--- config.mk ---
export PLATFORM = ihp-sg13g2
export DESIGN_NAME = ddr_readback_engine_flat
export DESIGN_NICKNAME = d
export VERILOG_FILES = /design/src/rtl/ddr_rb_pkg.sv /design/src/rtl/ddr_readback_engine_if.sv /design/src/rtl/ddr_rb_out_stage.sv /design/src/rtl/ddr_readback_engine.sv /design/src/flat_wrapper.sv
export SDC_FILE = /design/constraint.sdc
export NUM_CORES = 1
export LEC_CHECK = 0
export CORE_AREA = 25 25 241 244
export CTS_CLUSTER_DIAMETER = 40
export CTS_CLUSTER_SIZE = 5
export DETAILED_ROUTE_END_ITERATION = 10
export DIE_AREA = 0 0 266 269
export DONT_BUFFER_PORTS = 1
export HOLD_SLACK_MARGIN = 0.03
export PLACE_DENSITY = 0.79
export SYNTH_ARGS = -nofsm -noshare
export SYNTH_HDL_FRONTEND = slang
export SYNTH_HIERARCHICAL = 1
export SYNTH_SLANG_ARGS = --single-unit
export TNS_END_PERCENT = 1
--- constraint.sdc ---
create_clock -name clk -period 3 [get_ports clk]
set_input_delay 0.3 -clock clk [delete_from_list [all_inputs] [get_ports clk]]
set_output_delay 0.3 -clock clk [all_outputs]
set_load 0.01 [all_outputs]
--- src/rtl/ddr_rb_pkg.sv ---
// Shared definitions for the DDR readback engine: FSM encoding and default widths.
package ddr_rb_pkg;
  localparam int RB_ADX_W      = 27;
  localparam int RB_DATA_W     = 128;
  localparam int RB_ADX_STRIDE = 8;

  typedef enum logic [1:0] {
    ST_IDLE = 2'd0,
    ST_RUN  = 2'd1,
    ST_FIN  = 2'd2
  } state_e;
endpackage

--- src/rtl/ddr_readback_engine_if.sv ---
// Memory-interface read port and upload stream bundles used by the readback engine.
interface ddr_rb_mem_if
  import ddr_rb_pkg::*;
#(
  parameter int ADX_W  = RB_ADX_W,
  parameter int DATA_W = RB_DATA_W
);
  logic [ADX_W-1:0]  rd_adx_in;
  logic              read_req;
  logic              read_allowed;
  logic [DATA_W-1:0] rd_data_return;
  logic [ADX_W-1:0]  rd_adx_return;
  logic              has_return_data;
  logic              get_return_data;

  modport master (
    output rd_adx_in, read_req, get_return_data,
    input  read_allowed, rd_data_return, rd_adx_return, has_return_data
  );
  modport slave (
    input  rd_adx_in, read_req, get_return_data,
    output read_allowed, rd_data_return, rd_adx_return, has_return_data
  );
endinterface

interface ddr_rb_stream_if
  import ddr_rb_pkg::*;
#(
  parameter int ADX_W  = RB_ADX_W,
  parameter int DATA_W = RB_DATA_W
);
  logic [DATA_W-1:0] out_data;
  logic [ADX_W-1:0]  out_adx;
  logic              out_valid;
  logic              out_ready;

  modport master (output out_data, out_adx, out_valid, input out_ready);
  modport slave  (input out_data, out_adx, out_valid, output out_ready);
endinterface

--- src/rtl/ddr_rb_out_stage.sv ---
// Single-entry valid/ready output register; can_load says a new word may enter this cycle.
module ddr_rb_out_stage
  import ddr_rb_pkg::*;
#(
  parameter int ADX_W  = RB_ADX_W,
  parameter int DATA_W = RB_DATA_W
) (
  input  logic              clk,
  input  logic              resetn,
  input  logic              load,
  input  logic [DATA_W-1:0] in_data,
  input  logic [ADX_W-1:0]  in_adx,
  input  logic              out_ready,
  output logic              out_valid,
  output logic [DATA_W-1:0] out_data,
  output logic [ADX_W-1:0]  out_adx,
  output logic              can_load
);
  logic              vld_p0;
  logic [DATA_W-1:0] data_p0;
  logic [ADX_W-1:0]  adx_p0;

  assign can_load  = !vld_p0 || out_ready;
  assign out_valid = vld_p0;
  assign out_data  = data_p0;
  assign out_adx   = adx_p0;

  // Stage p0: holds the word until the consumer takes it.
  always_ff @(posedge clk) begin
    if (!resetn) begin
      vld_p0  <= 1'b0;
      data_p0 <= '0;
      adx_p0  <= '0;
    end else if (load) begin
      vld_p0  <= 1'b1;
      data_p0 <= in_data;
      adx_p0  <= in_adx;
    end else if (out_ready) begin
      vld_p0  <= 1'b0;
    end
  end
endmodule

--- src/rtl/ddr_readback_engine.sv ---
// Issues sequential DDR reads under a credit limit, checks return order, streams words out.
module ddr_readback_engine
  import ddr_rb_pkg::*;
#(
  parameter int ADX_W           = RB_ADX_W,
  parameter int DATA_W          = RB_DATA_W,
  parameter int ADX_STRIDE      = RB_ADX_STRIDE,
  parameter int MAX_OUTSTANDING = 8,
  parameter int CNT_W           = 24
) (
  input  logic             clk,
  input  logic             resetn,
  input  logic             start,
  input  logic [ADX_W-1:0] start_adx,
  input  logic [CNT_W-1:0] word_count,
  output logic             busy,
  output logic             done,
  output logic             error,
  ddr_rb_mem_if.master     mem,
  ddr_rb_stream_if.master  strm
);
  localparam int OCNT_W = $clog2(MAX_OUTSTANDING + 1);

  state_e             state, state_nxt;
  logic [ADX_W-1:0]   next_req_adx, exp_adx;
  logic [CNT_W-1:0]   count, issued, received;
  logic [OCNT_W-1:0]  outstanding;
  logic               error_r, done_r;
  logic               issue, pop, load, can_load, last_acc;

  assign busy                = (state == ST_RUN);
  assign done                = done_r;
  assign error               = error_r;
  assign mem.read_req        = issue;
  assign mem.get_return_data = pop;
  assign mem.rd_adx_in       = next_req_adx;
  assign load                = pop && (state == ST_RUN);

  always_comb begin
    state_nxt = state;
    issue     = 1'b0;
    pop       = 1'b0;
    last_acc  = (received == count) && can_load;
    case (state)
      ST_IDLE: begin
        // Stale returns from an aborted run are drained and dropped here.
        pop = mem.has_return_data;
        if (start && (word_count != '0)) state_nxt = ST_RUN;
      end
      ST_RUN: begin
        issue = (issued != count) && (outstanding < OCNT_W'(MAX_OUTSTANDING)) && mem.read_allowed;
        pop   = mem.has_return_data && can_load;
        if (last_acc) state_nxt = ST_FIN;
      end
      ST_FIN:  state_nxt = ST_IDLE;
      default: state_nxt = ST_IDLE;
    endcase
  end

  always_ff @(posedge clk) begin
    if (!resetn) state <= ST_IDLE;
    else         state <= state_nxt;
  end

  always_ff @(posedge clk) begin
    if (!resetn) begin
      next_req_adx <= '0;
      exp_adx      <= '0;
      count        <= '0;
      issued       <= '0;
      received     <= '0;
      outstanding  <= '0;
      error_r      <= 1'b0;
      done_r       <= 1'b0;
    end else begin
      done_r <= 1'b0;
      if (state == ST_IDLE && start) begin
        if (word_count == '0) begin
          done_r <= 1'b1;
        end else begin
          next_req_adx <= start_adx;
          exp_adx      <= start_adx;
          count        <= word_count;
          issued       <= '0;
          received     <= '0;
          outstanding  <= '0;
          error_r      <= 1'b0;
        end
      end
      if (state == ST_RUN) begin
        if (issue) begin
          issued       <= issued + CNT_W'(1);
          next_req_adx <= next_req_adx + ADX_W'(ADX_STRIDE);
        end
        if (pop) begin
          received <= received + CNT_W'(1);
          exp_adx  <= exp_adx + ADX_W'(ADX_STRIDE);
          // Out-of-order or unrequested data is flagged but still forwarded.
          if ((mem.rd_adx_return != exp_adx) || (outstanding == '0)) error_r <= 1'b1;
        end
        case ({issue, pop})
          2'b10:   outstanding <= outstanding + OCNT_W'(1);
          2'b01:   if (outstanding != '0) outstanding <= outstanding - OCNT_W'(1);
          default: outstanding <= outstanding;
        endcase
        if (last_acc) done_r <= 1'b1;
      end
    end
  end

  ddr_rb_out_stage #(.ADX_W(ADX_W), .DATA_W(DATA_W)) u_out_stage (
    .clk       (clk),
    .resetn    (resetn),
    .load      (load),
    .in_data   (mem.rd_data_return),
    .in_adx    (mem.rd_adx_return),
    .out_ready (strm.out_ready),
    .out_valid (strm.out_valid),
    .out_data  (strm.out_data),
    .out_adx   (strm.out_adx),
    .can_load  (can_load)
  );
endmodule

--- src/flat_wrapper.sv ---
// flat-port wrapper written by rule: the top's interface ports become plain ports
module ddr_readback_engine_flat import ddr_rb_pkg::*;
#(
  parameter int ADX_W           = RB_ADX_W,
  parameter int DATA_W          = RB_DATA_W,
  parameter int ADX_STRIDE      = RB_ADX_STRIDE,
  parameter int MAX_OUTSTANDING = 8,
  parameter int CNT_W           = 24
)
  (clk, resetn, start, start_adx, word_count, busy, done, error, mem_rd_adx_in, mem_read_req, mem_get_return_data, mem_read_allowed, mem_rd_data_return, mem_rd_adx_return, mem_has_return_data, strm_out_data, strm_out_adx, strm_out_valid, strm_out_ready);
  ddr_rb_mem_if #(.ADX_W(ADX_W), .DATA_W(DATA_W)) mem_i ();
  ddr_rb_stream_if #(.ADX_W(ADX_W), .DATA_W(DATA_W)) strm_i ();
  input  logic clk;
  input  logic resetn;
  input  logic start;
  input  logic [ADX_W-1:0] start_adx;
  input  logic [CNT_W-1:0] word_count;
  output logic busy;
  output logic done;
  output logic error;
  output wire logic [$bits(mem_i.rd_adx_in)-1:0] mem_rd_adx_in;
  output wire logic [$bits(mem_i.read_req)-1:0] mem_read_req;
  output wire logic [$bits(mem_i.get_return_data)-1:0] mem_get_return_data;
  input wire logic [$bits(mem_i.read_allowed)-1:0] mem_read_allowed;
  input wire logic [$bits(mem_i.rd_data_return)-1:0] mem_rd_data_return;
  input wire logic [$bits(mem_i.rd_adx_return)-1:0] mem_rd_adx_return;
  input wire logic [$bits(mem_i.has_return_data)-1:0] mem_has_return_data;
  output wire logic [$bits(strm_i.out_data)-1:0] strm_out_data;
  output wire logic [$bits(strm_i.out_adx)-1:0] strm_out_adx;
  output wire logic [$bits(strm_i.out_valid)-1:0] strm_out_valid;
  input wire logic [$bits(strm_i.out_ready)-1:0] strm_out_ready;
  assign mem_rd_adx_in = mem_i.rd_adx_in;
  assign mem_read_req = mem_i.read_req;
  assign mem_get_return_data = mem_i.get_return_data;
  assign mem_i.read_allowed = mem_read_allowed;
  assign mem_i.rd_data_return = mem_rd_data_return;
  assign mem_i.rd_adx_return = mem_rd_adx_return;
  assign mem_i.has_return_data = mem_has_return_data;
  assign strm_out_data = strm_i.out_data;
  assign strm_out_adx = strm_i.out_adx;
  assign strm_out_valid = strm_i.out_valid;
  assign strm_i.out_ready = strm_out_ready;
  ddr_readback_engine #(.ADX_W(ADX_W), .DATA_W(DATA_W), .ADX_STRIDE(ADX_STRIDE), .MAX_OUTSTANDING(MAX_OUTSTANDING), .CNT_W(CNT_W)) u_core (.clk(clk), .resetn(resetn), .start(start), .start_adx(start_adx), .word_count(word_count), .busy(busy), .done(done), .error(error), .mem(mem_i), .strm(strm_i));
endmodule
# Yosys cells after proc, flatten, opt, wreduce, memory -nomap -nowiden
# Index checks and enable logic that the tools add are counted.
[op_classes] n_addsub=6 n_lt_le_gt_ge=1 n_eq_ne=9 muxes=37 bitwise=1 n_reduce_logical=18
[op_table] op="27-bit 2-to-1 mux" count=8
[op_table] op="24-bit 2-to-1 mux" count=8
[op_table] op="27-bit by 4-bit adder with 27-bit output (second input constant)" count=2
[op_table] op="24-bit by 1-bit adder with 24-bit output (second input constant)" count=2
[op_table] op="27-bit != test" count=1
[op_table] op="24-bit == test" count=1
[op_table] op="24-bit logical NOT" count=1
[op_table] op="24-bit != test" count=1
[op_table] op="24-bit nonzero test" count=1
[op_table] op="4-bit 2-to-1 mux" count=4
[op_table] op="1-bit 2-to-1 mux" count=12
[op_table] op="4-bit one-hot mux with 2 select lines" count=1
[op_table] op="1-bit logical AND" count=7
[op_table] op="4-bit by 1-bit adder with 4-bit output (second input constant)" count=1
[op_table] op="2-bit by 1-bit == test with 1-bit output (second input constant)" count=2
[op_table] op="4-bit logical NOT" count=1
[op_table] op="4-bit < comparator (second input constant)" count=1
[op_table] op="2-bit 2-to-1 mux" count=2
[op_table] op="2-bit by 1-bit != test with 1-bit output (second input constant)" count=2
[op_table] op="2-bit one-hot mux with 2 select lines" count=1
[op_table] op="2-bit AND reduction" count=2
[op_table] op="4-bit nonzero test" count=1
[op_table] op="4-bit by 1-bit subtractor with 4-bit output (second input constant)" count=1
[op_table] op="3-bit by 1-bit != test with 1-bit output (second input constant)" count=1
[op_table] op="7 further kinds" count=8
[totals] regBits=290 input_bits=212 output_inout_bits=188

# Depth between registers and ports, before layout
# Gate-level depths: netlist (run 1).
[depth] depth_word=7 depth_mapped=12 depth_no_buf=9

# Modules after synthesis
# The synthesis (run 1) kept the hierarchy.
[modules_own_cells] module="ddr_readback_engine" instances=1 cells_each=971 area_each_um2=14979.6
[modules_own_cells] module="ddr_rb_out_stage" instances=1 cells_each=678 area_each_um2=12653.6

# Worst setup path before layout (run 1)
# No wires, ideal clock.
[synth_path] kind="in2reg" startpoint="input strm_out_ready" endpoint="register u_core.received[13]" arrival_ns=1.419 slack_ns=1.459 stages=12 path_buffers=3 cell_sequence="nand2b_1 > nand2_1 > or2_1 > buf_4 > inv_2 > and4_1 > buf_2 > and4_1 > buf_1 > nand3_1 > mux2_1 > nor2_1"
[synth_via] elab_chain_len=5
[synth_lines] element="from (decl)" line_no="flat_wrapper.sv:31" rtl="input wire logic [$bits(strm_i.out_ready)-1:0] strm_out_ready;"
[synth_lines] element="1-bit logical OR" line_no="ddr_rb_out_stage.sv:23" rtl="assign can_load = !vld_p0 || out_ready;"
[synth_lines] element="1-bit logical AND" line_no="ddr_readback_engine.sv:52" rtl="pop = mem.has_return_data && can_load;"
[synth_lines] element="1-bit one-hot mux with 2 select lines" line_no="ddr_readback_engine.sv:44" rtl="case (state)"
[synth_lines] element="24-bit 2-to-1 mux" line_no="ddr_readback_engine.sv:95" rtl="if (pop) begin"
[synth_lines] element="24-bit 2-to-1 mux" line_no="ddr_readback_engine.sv:90" rtl="if (state == ST_RUN) begin"
[synth_lines] element="to (signal assigned)" line_no="ddr_readback_engine.sv:96" rtl="received <= received + CNT_W'(1);"
[synth_lines] element="to (decl)" line_no="ddr_readback_engine.sv:26" rtl="logic [CNT_W-1:0] count, issued, received;"
# No other way between the ends.
# A chain may end at the register's enable or synchronous reset.

# Worst setup path after layout (run 1)
[layout_path] startpoint="register u_core.count[2]" endpoint="output mem_read_req"
[layout_via] elab_chain_len=4
[layout_lines] element="from (decl)" line_no="ddr_readback_engine.sv:26"
[layout_lines] element="from (signal assigned)" line_no="ddr_readback_engine.sv:83" rtl="count <= word_count;"
[layout_lines] element="24-bit != test" line_no="ddr_readback_engine.sv:51" rtl="issue = (issued != count) && (outstanding < OCNT_W'(MAX_OUTSTANDING)) && mem.read_allowed;"
[layout_lines] element="1-bit logical AND (2 in series)" line_no="ddr_readback_engine.sv:51"
[layout_lines] element="1-bit 2-to-1 mux" line_no="ddr_readback_engine.sv:44"
[layout_lines] element="to (decl)" line_no="flat_wrapper.sv:22" rtl="output wire logic [$bits(mem_i.read_req)-1:0] mem_read_req;"
# No other way between the ends.

==> flow_summary.html, run 1 <==
<table>
<tr><th>Metric</th><th>Value</th></tr>
<tr><th colspan="2">Outcome</th></tr>
<tr><td>Result of the run</td><td>finished, violations left</td></tr>
<tr><td>Failing checks</td><td>fanout limit</td></tr>
<tr><th colspan="2">Floorplanning</th></tr>
<tr><td>I/O Pins</td><td>400</td></tr>
<tr><td>Initial core utilization</td><td>0.595</td></tr>
<tr><td>Vert. Die Dim</td><td>269 µm</td></tr>
<tr><td>Horizontal extent of the die</td><td>266 µm</td></tr>
<tr><td>Num tapcells</td><td>0</td></tr>
<tr><td>Placeable core region</td><td>around 46000 µm²</td></tr>
<tr><td>Standard-cell row count</td><td>57</td></tr>
<tr><td>DIE AREA</td><td>71600 µm²</td></tr>
<tr><th colspan="2">STA</th></tr>
<tr><td>Setup repair after global routing missed its margin</td><td>no</td></tr>
<tr><td>Shortest clock period the worst path allows after layout</td><td>about 2500 ps</td></tr>
<tr><td>Ratio of final minimum period to clock period</td><td>0.848</td></tr>
<tr><td>Max Clock Freq</td><td>393 MHz</td></tr>
<tr><td>Skew final</td><td>8.90 ps</td></tr>
<tr><td>Max-slew headroom</td><td>0.771</td></tr>
<tr><td>Setup tns final</td><td>0 ps</td></tr>
<tr><td>Setup violation total in the final timing report</td><td>0</td></tr>
<tr><td>Number of max-fanout violations in the final report</td><td>1</td></tr>
<tr><td>Max Slew Vio Count</td><td>0</td></tr>
<tr><td>Final Hold Fails</td><td>0</td></tr>
<tr><td>Least-Margin Pin Slew</td><td>575 ps</td></tr>
<tr><th colspan="2">Critical path</th></tr>
<tr><td>Data arrival time of the critical path</td><td>~2200 ps</td></tr>
<tr><td>Type of the worst setup path</td><td>reg -&gt; out</td></tr>
<tr><td>Crit Path Max Fanout</td><td>8</td></tr>
<tr><td>Capturing element type of the critical path</td><td>output pin</td></tr>
<tr><td>Startpoint type of the worst setup path</td><td>flop</td></tr>
<tr><td>Crit path required time</td><td>roughly 2700 ps</td></tr>
<tr><th colspan="2">Placement</th></tr>
<tr><td>HPWL Detailed</td><td>between 50 and 60 mm</td></tr>
<tr><td>IO buf count</td><td>0</td></tr>
<tr><td>Routability congestion estimate</td><td>around 0.60</td></tr>
<tr><th colspan="2">Yosys</th></tr>
<tr><td>Post-synth top flop</td><td>sg13g2_dfrbpq_1</td></tr>
<tr><td>Average size of a mapped cell</td><td>16.8 µm²</td></tr>
<tr><td>Number of warnings reported in the yosys synthesis log</td><td>5</td></tr>
<tr><td>Number of standard cells after synthesis</td><td>1649</td></tr>
<tr><td>Distinct cell type count of the synthesized netlist</td><td>37</td></tr>
<tr><td>Portion of the post-synthesis area used by sequential elements</td><td>0.514</td></tr>
<tr><td>Syn Std Cell Area</td><td>27600 µm²</td></tr>
<tr><td>Synthesized flop and latch total</td><td>290</td></tr>
<tr><th colspan="2">Power and ir drop</th></tr>
<tr><td>Power per Cell Area</td><td>362 nW/µm²</td></tr>
<tr><td>Reported leakage power</td><td>around 960 nW</td></tr>
<tr><td>Highest ir drop seen on vdd</td><td>5.20 mV</td></tr>
<tr><td>Tot Pwr</td><td>0.0132 W</td></tr>
<tr><th colspan="2">CTS</th></tr>
<tr><td>Inserted Clock Buffers</td><td>85</td></tr>
<tr><td>H-tree Lvls</td><td>4</td></tr>
<tr><td>Resized cells post-CTS</td><td>0</td></tr>
<tr><td>CTS clock-pin slew for the worst setup and hold paths</td><td>20 ps</td></tr>
<tr><td>Number of sinks driven by the clock tree</td><td>290</td></tr>
<tr><td>Root Buffer Master</td><td>sg13g2_buf_8</td></tr>
<tr><td>Buffer depth of the longest clock path</td><td>3</td></tr>
<tr><td>CTS tree</td><td>built</td></tr>
<tr><td>Clock latency on the worst-skew pair</td><td>400 ps</td></tr>
<tr><th colspan="2">Route</th></tr>
<tr><td>Detailed Route WL</td><td>84.5 mm</td></tr>
<tr><td>Count of TritonRoute iterations in the first routing pass</td><td>5</td></tr>
<tr><td>Number of DRC violations after detailed-routing iteration 0</td><td>about 1500</td></tr>
<tr><td>Post-DR vias/cell</td><td>6.71</td></tr>
<tr><td>Total number of vias</td><td>15024</td></tr>
<tr><td>Detailed-routed wire length on Metal3</td><td>about 35 mm</td></tr>
<tr><td>Final routed wire length divided by cell count</td><td>about 38 µm</td></tr>
<tr><td>Detailed-routing wirelength on Metal2</td><td>40.2 mm</td></tr>
<tr><td>Detailed-routed wire length on Metal4</td><td>9.52 mm</td></tr>
<tr><td>Number of nets still failing antenna checks after routing</td><td>0</td></tr>
<tr><td>Drt drc</td><td>0</td></tr>
<tr><th colspan="2">Cells and area</th></tr>
<tr><td>Post-route core utilization</td><td>0.787</td></tr>
<tr><td># nets final</td><td>2413</td></tr>
<tr><td>Area growth, synth to finish</td><td>32.2%</td></tr>
<tr><td>Fraction of layout instances using a drive strength above 1</td><td>0.0549</td></tr>
<tr><td>Count of antenna diodes in the layout</td><td>0</td></tr>
<tr><th colspan="2">Global route</th></tr>
<tr><td>Global route total overflow</td><td>0</td></tr>
<tr><td>All-layer global routing usage</td><td>0.150</td></tr>
<tr><td>Global-route wire length before repair</td><td>120 mm</td></tr>
<tr><td>Vias in the first global route</td><td>14261</td></tr>
<tr><td>Initial antenna violation count</td><td>0</td></tr>
<tr><td>Pin count of the biggest net entering global routing</td><td>37</td></tr>
<tr><th colspan="2">Worst hold path</th></tr>
<tr><td>Path type of the worst min-delay path</td><td>in -&gt; reg</td></tr>
<tr><th colspan="2">Job</th></tr>
<tr><td>Max cap viols</td><td>0</td></tr>
</table>
-- power by group --
group          switching (W)  internal [W]
clock                0.00180       0.00482
sequential          0.000198       0.00551
combinational       0.000498      0.000404
total                0.00250        0.0107
-- worst max-delay path: stages (launching register included) --
cell	delay (ps)
sg13g2_dfrbpq_1	240
sg13g2_xnor2_1	180
sg13g2_nand4_1	190
sg13g2_nor4_1	310
sg13g2_a21o_1	300
sg13g2_inv_2	130
sg13g2_buf_1	180
sg13g2_buf_2	160
sg13g2_buf_1	160
-- worst paths after layout --
check / from / end / slack [ps] / cells past startpoint
max: u_core/count[2] / mem_read_req / 460 / 8
min: resetn / u_core/exp_adx[13] / 20 / 1
max reg2reg: u_core/count[2] / u_core/issued[12] / 620 / 12
min reg2reg: u_core/exp_adx[0] / u_core/exp_adx[0] / 310 / 2
-- cells in the mapped netlist, drive strengths merged (46+ instances only) --
cell    count  area (µm²)
dfrbpq    290       14200
inv        46         261
nor2       69         501
buf       140        1830
a21oi     219        1990
o21ai      57         517
xnor2      48         697
nand2b    186        1690
nand4      55         599
nand3      54         490
a22oi      49         532
nand2     220        1600
-- registers in the layout, summed over array words and instances, names as in the netlist --
signal / cells
u_core/received: 24
u_core/error: 1
u_core/issued: 24
u_core/done: 1
u_core/count: 24
u_core/outstanding: 4
u_core/exp_adx: 27
u_core/u_out_stage/out_data: 128
u_core/state: 2
u_core/u_out_stage/out_adx: 27
u_core/u_out_stage/out_valid: 1
u_core/mem.rd_adx_in: 27
-- logic make-up (layout without fill, tap and decap cells) --
logic type | count (synthesis) | in the layout | synth area share
buffers and inverters | 186 | 488 | 0.0757
muxes | 28 | 28 | 0.0185
other | 2 | 290 | 0.000525
DFF | 290 | 290 | 0.514
xor gates and xnor gates | 88 | 88 | 0.0462
and+or+nand+nor | 712 | 712 | 0.226
AOI/OAI and AO/OA | 343 | 343 | 0.119
-- through the flow --
step                worst slack [ps]  std cells  hold WS, ps  area (µm²)
CTS                              578       2235         30.0       36500
global placement                 788       1928          298       28900
global route                     281       2239         34.4       36500
floorplan                       1460       1937          288       29700
detailed placement               803       1928          314       28900
finish                           456       2239         16.0       36500
-- cell type report --
class	instances	area (µm²)
repair buffers	317	4000
multi-input cells	1171	11300
fillers	1600	9890
clock inverters	22	131
tie cells	290	2100
clock buffers	103	4520
inverters	46	261
flip-flops and latches	290	14200
-- per-layer routing --
layer   share of wire  vias up  track usage
Metal5         0.0015        -            0
Metal4           0.11       27       0.0288
Metal2           0.48     7221        0.374
Metal3           0.41     1080        0.214
Metal1              -     6696            -
-- cell usage in the layout, fill, tap and decap left out, drive strengths merged, types with 57 or more instances in the layout --
cell / n
a21oi: 219
buf: 234
dfrbpq: 290
dlygate4sd3: 186
inv: 68
nand2: 220
nand2b: 186
nor2: 69
o21ai: 57
tiehi: 290
-- repair_timing --
item / 4_1_cts / 5_1_grt
setup buffers: 0 / 0
endpoints found under the setup margin: 0 / 0
endpoints found under the hold margin: 191 / 3
hold buffers: 182 / 4
No activity file was read; power rests on OpenSTA's default activity.
==> run 2, diff against run 1 <==
- clock period: 3 -> 2.52 ns (I/O delays scaled with it)
==> run 2 against run 1 <==
Net effect: the run still ends with fanout limit unresolved; clock skew is 15 ps higher; sequential share of layout area down 0.49 points; die area unchanged; final cell count up 1.4%; first-iteration DRC count is 9.8% higher; final area is 1.3% higher; combinational power up 23%; via count increased by 2.0%; flip-flop and latch count unchanged; wire length grew 0.12%; critical path type unchanged.
==> flow_summary.html, run 2 (synthesized netlist as in run 1, its figures left out) <==
<table>
<tr><th>Metric</th><th>Value</th></tr>
<tr><th colspan="2">Cells and area</th></tr>
<tr><td>Area taken by flip-flops and latches</td><td>14200 µm²</td></tr>
<tr><td>Count of antenna diodes in the layout</td><td>0</td></tr>
<tr><td>Design Area, Final</td><td>37000 µm²</td></tr>
<tr><td>Fraction of layout instances using a drive strength above 1</td><td>0.0546</td></tr>
<tr><td>Commonest cells after routing, fill and taps aside</td><td>sg13g2_dfrbpq_1, sg13g2_tiehi, sg13g2_nand2_1, sg13g2_a21oi_1, sg13g2_dlygate4sd3_1</td></tr>
<tr><td>Filler cell count in the final layout</td><td>1542</td></tr>
<tr><td>Multi-input gate area in the final layout</td><td>11300 µm²</td></tr>
<tr><td>Area growth, synth to finish</td><td>33.9%</td></tr>
<tr><td>Flip-flop count of the largest register after layout</td><td>about 130</td></tr>
<tr><td># nets final</td><td>approximately 2500</td></tr>
<tr><th colspan="2">CTS</th></tr>
<tr><td>Inserted Clock Buffers</td><td>82</td></tr>
<tr><td>Number of sinks driven by the clock tree</td><td>slightly below 300</td></tr>
<tr><td>Resized cells post-CTS</td><td>0</td></tr>
<tr><td>Root Buffer Master</td><td>sg13g2_buf_8</td></tr>
<tr><td>CTS tree</td><td>built</td></tr>
<tr><td>H-tree Lvls</td><td>4</td></tr>
<tr><td>CTS clock-pin slew for the worst setup and hold paths</td><td>~20 ps</td></tr>
<tr><td>Buffer depth of the longest clock path</td><td>3</td></tr>
<tr><td>Setup fix buffers added after clock tree synthesis</td><td>0</td></tr>
<tr><td>Clock latency on the worst-skew pair</td><td>between 400 and 500 ps</td></tr>
<tr><th colspan="2">STA</th></tr>
<tr><td>Setup violation total in the final timing report</td><td>0</td></tr>
<tr><td>Max-slew headroom</td><td>0.805</td></tr>
<tr><td>Shortest clock period the worst path allows after layout</td><td>2370 ps</td></tr>
<tr><td>Number of max-fanout violations in the final report</td><td>1</td></tr>
<tr><td>Setup tns final</td><td>0 ps</td></tr>
<tr><td>WHS</td><td>approximately 53 ps</td></tr>
<tr><td>Max Slew Vio Count</td><td>0</td></tr>
<tr><td>Skew final</td><td>between 20 and 25 ps</td></tr>
<tr><td>Final Hold Fails</td><td>0</td></tr>
<tr><td>Ratio of final minimum period to clock period</td><td>0.939</td></tr>
<tr><td>Least-Margin Pin Slew</td><td>489 ps</td></tr>
<tr><td>Max Clock Freq</td><td>422 MHz</td></tr>
<tr><td>Post-route setup slack</td><td>153 ps</td></tr>
<tr><td>Setup repair after global routing missed its margin</td><td>no</td></tr>
<tr><th colspan="2">Power and ir drop</th></tr>
<tr><td>Highest ir drop seen on vdd</td><td>16.7 mV</td></tr>
<tr><td>Power dissipated by switching net loads</td><td>around 0.003 W</td></tr>
<tr><td>Portion of total power attributed to combinational logic</td><td>0.071</td></tr>
<tr><td>Reported leakage power</td><td>951 nW</td></tr>
<tr><td>Portion of total power attributed to the clock network</td><td>0.496</td></tr>
<tr><td>Tot Pwr</td><td>between 0.015 and 0.02 W</td></tr>
<tr><td>Sw Share</td><td>0.187</td></tr>
<tr><td>Internal power consumption</td><td>0.0127 W</td></tr>
<tr><td>Power per Cell Area</td><td>424 nW/µm²</td></tr>
<tr><td>Register share of total power</td><td>0.434</td></tr>
<tr><th colspan="2">Critical path</th></tr>
<tr><td>Slowest stage cell, crit path</td><td>sg13g2_nor4_1</td></tr>
<tr><td>Cell repeated most along the worst path</td><td>sg13g2_buf_1</td></tr>
<tr><td>Setup crit start</td><td>u_core/issued[21]</td></tr>
<tr><td>Capturing element type of the critical path</td><td>output pin</td></tr>
<tr><td>Cell-by-cell listing of the critical path</td><td>xnor2_1 -&gt; nand4_1 -&gt; nor4_1 -&gt; a21o_1 -&gt; inv_2 -&gt; buf_1 -&gt; buf_1 -&gt; buf_1</td></tr>
<tr><td>Crit path required time</td><td>2270 ps</td></tr>
<tr><td>Data arrival time of the critical path</td><td>2120 ps</td></tr>
<tr><td>Buffer and inverter count on the worst path</td><td>4</td></tr>
<tr><td>Largest delay share family, worst path</td><td>buffers and inverters</td></tr>
<tr><td>Maximum single-stage delay on the critical path</td><td>330 ps</td></tr>
<tr><td>Type of the worst setup path</td><td>reg -&gt; out</td></tr>
<tr><td>Crit Path Max Fanout</td><td>8</td></tr>
<tr><td>Start of the worst register-to-register path</td><td>u_core/issued[21]</td></tr>
<tr><td>Startpoint type of the worst setup path</td><td>flop</td></tr>
<tr><th colspan="2">Outcome</th></tr>
<tr><td>Result of the run</td><td>finished, violations left</td></tr>
<tr><td>Failing checks</td><td>fanout limit</td></tr>
<tr><th colspan="2">Floorplanning</th></tr>
<tr><td>Placeable core region</td><td>46400 µm²</td></tr>
<tr><td>DIE AREA</td><td>just over 70000 µm²</td></tr>
<tr><td>Standard-cell row count</td><td>57</td></tr>
<tr><td>Num tapcells</td><td>0</td></tr>
<tr><td>Initial core utilization</td><td>0.595</td></tr>
<tr><td>Horizontal extent of the die</td><td>266 µm</td></tr>
<tr><td>Vert. Die Dim</td><td>269 µm</td></tr>
<tr><td>I/O Pins</td><td>400</td></tr>
<tr><th colspan="2">Global route</th></tr>
<tr><td>Metal2 GRT Util</td><td>0.370</td></tr>
<tr><td>Initial antenna violation count</td><td>0</td></tr>
<tr><td>Pin count of the biggest net entering global routing</td><td>37</td></tr>
<tr><td>Peak-usage layer in the global routing report</td><td>Metal2</td></tr>
<tr><td>Global-route Metal4 utilization</td><td>0.0269</td></tr>
<tr><td>Vias in the first global route</td><td>approximately 14000</td></tr>
<tr><td>Fraction of Metal3 tracks used by global routing</td><td>0.214</td></tr>
<tr><td>Global route total overflow</td><td>0</td></tr>
<tr><td>Global-route wire length before repair</td><td>120 mm</td></tr>
<tr><td>All-layer global routing usage</td><td>0.149</td></tr>
<tr><th colspan="2">Placement</th></tr>
<tr><td>HPWL Detailed</td><td>between 50 and 60 mm</td></tr>
<tr><td>Cell area reported after detailed placement</td><td>28900 µm²</td></tr>
<tr><td>IO buf count</td><td>0</td></tr>
<tr><td>Worst slack at placement</td><td>513 ps</td></tr>
<tr><td>Routability congestion estimate</td><td>between 0.6 and 0.7</td></tr>
<tr><th colspan="2">Worst hold path</th></tr>
<tr><td>Path type of the worst min-delay path</td><td>in -&gt; reg</td></tr>
<tr><td>Hold path startpoint</td><td>resetn</td></tr>
<tr><th colspan="2">Route</th></tr>
<tr><td>Number of nets still failing antenna checks after routing</td><td>0</td></tr>
<tr><td>Post-DR vias/cell</td><td>slightly below 7</td></tr>
<tr><td>Drt drc</td><td>0</td></tr>
<tr><td>Detailed Route WL</td><td>84.6 mm</td></tr>
<tr><td>Count of TritonRoute iterations in the first routing pass</td><td>5</td></tr>
<tr><td>Total number of vias</td><td>roughly 15000</td></tr>
<tr><td>Final routed wire length divided by cell count</td><td>roughly 37 µm</td></tr>
<tr><td>Number of DRC violations after detailed-routing iteration 0</td><td>1654</td></tr>
<tr><th colspan="2">Job</th></tr>
<tr><td>Max cap viols</td><td>0</td></tr>
</table>
[run 2: changes by cell type in the layout (fill, tap and decap cells not counted), sizes merged]
cell / change
inv: -7
dlygate4sd3: +28
buf: +10
[run 2: final cells by class]
class,instances,share of cell area
tie,290,0.0569
clock inverter,15,0.00260
multi-input combinational,1171,0.306
timing repair buffer,357,0.123
inverter,46,0.00706
sequential,290,0.384
clock buffer,101,0.121
[run 2: through the flow]
step	util	instances
3_5_place_dp	0.622	1934
4_1_cts	0.794	2259
5_1_grt	0.797	2270
6_report	0.797	2270
2_1_floorplan	-	1937
3_3_place_gp	0.622	1934
[run 2: final timing paths]
path / endpoint / slack [ps] / cells past startpoint
worst max-delay path: mem_read_req / 150 / 8
worst min-delay path: u_core/received[8] / 50 / 2
worst max register to register: u_core/mem.rd_adx_in[4] / 330 / 10
worst min register to register: u_core/exp_adx[0] / 330 / 2
[run 2: power by group through the flow]
stage / combinational [W] / sequential, W / clock (W)
after detailed placement: 0.000766 / 0.00684 / 0
after global placement: 0.000744 / 0.00683 / 0
after floorplan: 0.000750 / 0.00672 / 0
after CTS: 0.00101 / 0.00680 / 0.00766
final: 0.00111 / 0.00681 / 0.00778
after global routing: 0.00119 / 0.00682 / 0.00797
[run 2: routing by layer]
layer	wire, µm	share of wire
Metal4	9680	0.11
Metal5	503	0.0059
Metal3	34500	0.41
Metal2	39900	0.47
[run 2: repair_timing]
item	in CTS	in global routing
hold buffers	209	5
setup endpoints to repair	0	0
endpoints found under the hold margin	250	5
==> run 3, diff against run 2 <==
- CORE_AREA: 25 25 241 244 -> 25 25 359 362
- DIE_AREA: 0 0 266 269 -> 0 0 384 387
- PLACE_DENSITY: 0.79 -> 0.42
==> run 3 against run 2 <==
Net effect: setup slack improved by 270 ps; clock power is 16% higher; largest power group unchanged; core utilization fell by 46 points; the flow still finishes with violations (fanout limit); first-iteration DRC count is 54% lower; via count fell by 14%; flip-flop and latch count unchanged; final cell count grew 1.6%; sequential power barely moved; final area increased by 1.9%; highest routed layer unchanged; total power increased by 7.6%; sequential share of layout area down 0.71 points.
==> flow_summary.html, run 3 (synthesized netlist as in run 1, its figures left out) <==
<table>
<tr><th>Metric</th><th>Value</th></tr>
<tr><th colspan="2">Route</th></tr>
<tr><td>Total number of vias</td><td>13164</td></tr>
<tr><td>Drt drc</td><td>0</td></tr>
<tr><td>Post-DR vias/cell</td><td>5.71</td></tr>
<tr><td>Number of DRC violations after detailed-routing iteration 0</td><td>769</td></tr>
<tr><td>Final routed wire length divided by cell count</td><td>around 35 µm</td></tr>
<tr><td>Number of nets still failing antenna checks after routing</td><td>0</td></tr>
<tr><td>Detailed-routed wire length on Metal3</td><td>41.4 mm</td></tr>
<tr><td>Detailed-routed wire length on Metal4</td><td>1.10 mm</td></tr>
<tr><td>Detailed Route WL</td><td>81.8 mm</td></tr>
<tr><td>Detailed-routing wirelength on Metal2</td><td>39.3 mm</td></tr>
<tr><td>Count of TritonRoute iterations in the first routing pass</td><td>4</td></tr>
<tr><th colspan="2">Cells and area</th></tr>
<tr><td>Final Non-Filler Cells</td><td>around 2300</td></tr>
<tr><td>Filler cell count in the final layout</td><td>about 7000</td></tr>
<tr><td>Fraction of layout instances using a drive strength above 1</td><td>0.0699</td></tr>
<tr><td>Design Area, Final</td><td>37700 µm²</td></tr>
<tr><td>Commonest cells after routing, fill and taps aside</td><td>sg13g2_dfrbpq_1, sg13g2_tiehi, sg13g2_nand2_1, sg13g2_a21oi_1, sg13g2_dlygate4sd3_1</td></tr>
<tr><td># nets final</td><td>~2500</td></tr>
<tr><td>Flip-flop count of the largest register after layout</td><td>between 100 and 150</td></tr>
<tr><td>Area growth, synth to finish</td><td>36.5%</td></tr>
<tr><th colspan="2">Outcome</th></tr>
<tr><td>Failing checks</td><td>fanout limit</td></tr>
<tr><td>Result of the run</td><td>finished, violations left</td></tr>
<tr><th colspan="2">STA</th></tr>
<tr><td>Max Slew Vio Count</td><td>0</td></tr>
<tr><td>Shortest clock period the worst path allows after layout</td><td>around 2100 ps</td></tr>
<tr><td>Post-route setup slack</td><td>between 400 and 500 ps</td></tr>
<tr><td>Number of max-fanout violations in the final report</td><td>1</td></tr>
<tr><td>WHS</td><td>around 54 ps</td></tr>
<tr><td>Ratio of final minimum period to clock period</td><td>0.831</td></tr>
<tr><td>Setup repair after global routing missed its margin</td><td>no</td></tr>
<tr><td>Least-Margin Pin Slew</td><td>579 ps</td></tr>
<tr><td>Setup tns final</td><td>0 ps</td></tr>
<tr><td>Max Clock Freq</td><td>478 MHz</td></tr>
<tr><td>Final Hold Fails</td><td>0</td></tr>
<tr><td>Max-slew headroom</td><td>0.769</td></tr>
<tr><td>Skew final</td><td>between 10 and 15 ps</td></tr>
<tr><td>Setup violation total in the final timing report</td><td>0</td></tr>
<tr><th colspan="2">Placement</th></tr>
<tr><td>HPWL Detailed</td><td>63.7 mm</td></tr>
<tr><td>Cell area reported after detailed placement</td><td>28900 µm²</td></tr>
<tr><td>Routability congestion estimate</td><td>~0.62</td></tr>
<tr><td>Inst Count DP</td><td>1940</td></tr>
<tr><td>IO buf count</td><td>0</td></tr>
<tr><td>Worst slack at placement</td><td>417 ps</td></tr>
<tr><th colspan="2">Critical path</th></tr>
<tr><td>Cell repeated most along the worst path</td><td>sg13g2_buf_1</td></tr>
<tr><td>Cell-by-cell listing of the critical path</td><td>xnor2_1 -&gt; nand4_1 -&gt; nor4_1 -&gt; a21o_1 -&gt; inv_2 -&gt; buf_1 -&gt; buf_1</td></tr>
<tr><td>Setup crit start</td><td>u_core/issued[0]</td></tr>
<tr><td>Slowest stage cell, crit path</td><td>sg13g2_dfrbpq_1</td></tr>
<tr><td>Crit path required time</td><td>between 2000 and 2500 ps</td></tr>
<tr><td>Capturing element type of the critical path</td><td>output pin</td></tr>
<tr><td>Type of the worst setup path</td><td>reg -&gt; out</td></tr>
<tr><td>Buffer and inverter count on the worst path</td><td>3</td></tr>
<tr><td>Startpoint type of the worst setup path</td><td>flop</td></tr>
<tr><td>Largest delay share family, worst path</td><td>buffers and inverters</td></tr>
<tr><td>Crit Path Max Fanout</td><td>8</td></tr>
<tr><td>Data arrival time of the critical path</td><td>1840 ps</td></tr>
<tr><td>Maximum single-stage delay on the critical path</td><td>270 ps</td></tr>
<tr><td>Start of the worst register-to-register path</td><td>u_core/state[1]</td></tr>
<tr><th colspan="2">CTS</th></tr>
<tr><td>CTS tree</td><td>built</td></tr>
<tr><td>Clock latency on the worst-skew pair</td><td>340 ps</td></tr>
<tr><td>Buffer depth of the longest clock path</td><td>3</td></tr>
<tr><td>CTS clock-pin slew for the worst setup and hold paths</td><td>20 ps</td></tr>
<tr><td>Root Buffer Master</td><td>sg13g2_buf_16</td></tr>
<tr><td>Number of sinks driven by the clock tree</td><td>between 200 and 300</td></tr>
<tr><td>H-tree Lvls</td><td>4</td></tr>
<tr><td>Inserted Clock Buffers</td><td>106</td></tr>
<tr><th colspan="2">Floorplanning</th></tr>
<tr><td>Vert. Die Dim</td><td>387 µm</td></tr>
<tr><td>I/O Pins</td><td>400</td></tr>
<tr><td>Standard-cell row count</td><td>88</td></tr>
<tr><td>Placeable core region</td><td>111000 µm²</td></tr>
<tr><td>Num tapcells</td><td>0</td></tr>
<tr><td>Horizontal extent of the die</td><td>around 380 µm</td></tr>
<tr><td>DIE AREA</td><td>149000 µm²</td></tr>
<tr><td>Initial core utilization</td><td>0.249</td></tr>
<tr><th colspan="2">Power and ir drop</th></tr>
<tr><td>Power per Cell Area</td><td>between 400 and 500 nW/µm²</td></tr>
<tr><td>Highest ir drop seen on vdd</td><td>7.45 mV</td></tr>
<tr><td>Reported leakage power</td><td>4820 nW</td></tr>
<tr><th colspan="2">Global route</th></tr>
<tr><td>Global route total overflow</td><td>0</td></tr>
<tr><td>Global-route wire length before repair</td><td>116 mm</td></tr>
<tr><td>Initial antenna violation count</td><td>3</td></tr>
<tr><td>All-layer global routing usage</td><td>0.0711</td></tr>
<tr><td>Pin count of the biggest net entering global routing</td><td>46</td></tr>
<tr><td>Vias in the first global route</td><td>13777</td></tr>
<tr><th colspan="2">Worst hold path</th></tr>
<tr><td>Hold path startpoint</td><td>resetn</td></tr>
<tr><td>Path type of the worst min-delay path</td><td>in -&gt; reg</td></tr>
<tr><th colspan="2">Job</th></tr>
<tr><td>Max cap viols</td><td>0</td></tr>
</table>
==> run 3: timing repair <==
item	in CTS	in global routing
setup buffers	0	0
setup endpoints to repair	0	0
gates resized for setup	0	0
hold buffers	187	6
hold endpoints to repair	187	7
==> run 3: final cells by class <==
class	instances	area [µm²]	area share
timing repair buffer	336	4210	0.112
tie	290	2100	0.0558
inverter	46	261	0.00693
clock inverter	50	319	0.00847
multi-input combinational	1171	11300	0.300
antenna	4	21.8	0.000577
clock buffer	119	5270	0.140
sequential	290	14200	0.377
==> run 3: metal layers <==
metal   share of wire  GRT usage  vias up
Metal2           0.48      0.157     6144
Metal3           0.51      0.130      176
Metal5        0.00024          0        -
Metal1              -          -     6839
Metal4          0.013   0.000454        5
==> run 3: through the flow <==
stage | utilization | total power (W)
after floorplan | - | 0.00747
after global placement | 0.261 | 0.00765
after detailed placement | 0.261 | 0.00766
after CTS | 0.339 | 0.0170
after global routing | 0.340 | 0.0174
final | 0.340 | 0.0169
==> run 3: worst paths after layout <==
path,to,slack [ps],depth (start not counted)
max,mem_read_req,430,7
min,u_core/received[20],50,1
max reg2reg,u_core/u_out_stage/out_adx[3],480,10
min reg2reg,u_core/exp_adx[1],310,2
==> run 3: power by group <==
| group | switching, W | internal (W) |
|---|---|---|
| combinational | 0.000528 | 0.000492 |
| clock | 0.00233 | 0.00673 |
| sequential | 0.000236 | 0.00657 |
==> run 3: worst reg2reg max path, stage by stage (launching register included) <==
cell and delay [ps]:
sg13g2_dfrbpq_1 210, sg13g2_nand2b_1 230, sg13g2_buf_1 160, sg13g2_or2_1 220, sg13g2_inv_2 180, sg13g2_buf_2 220
sg13g2_buf_1 180, sg13g2_buf_1 180, sg13g2_buf_1 180, sg13g2_nand2b_1 100, sg13g2_a21oi_1 60
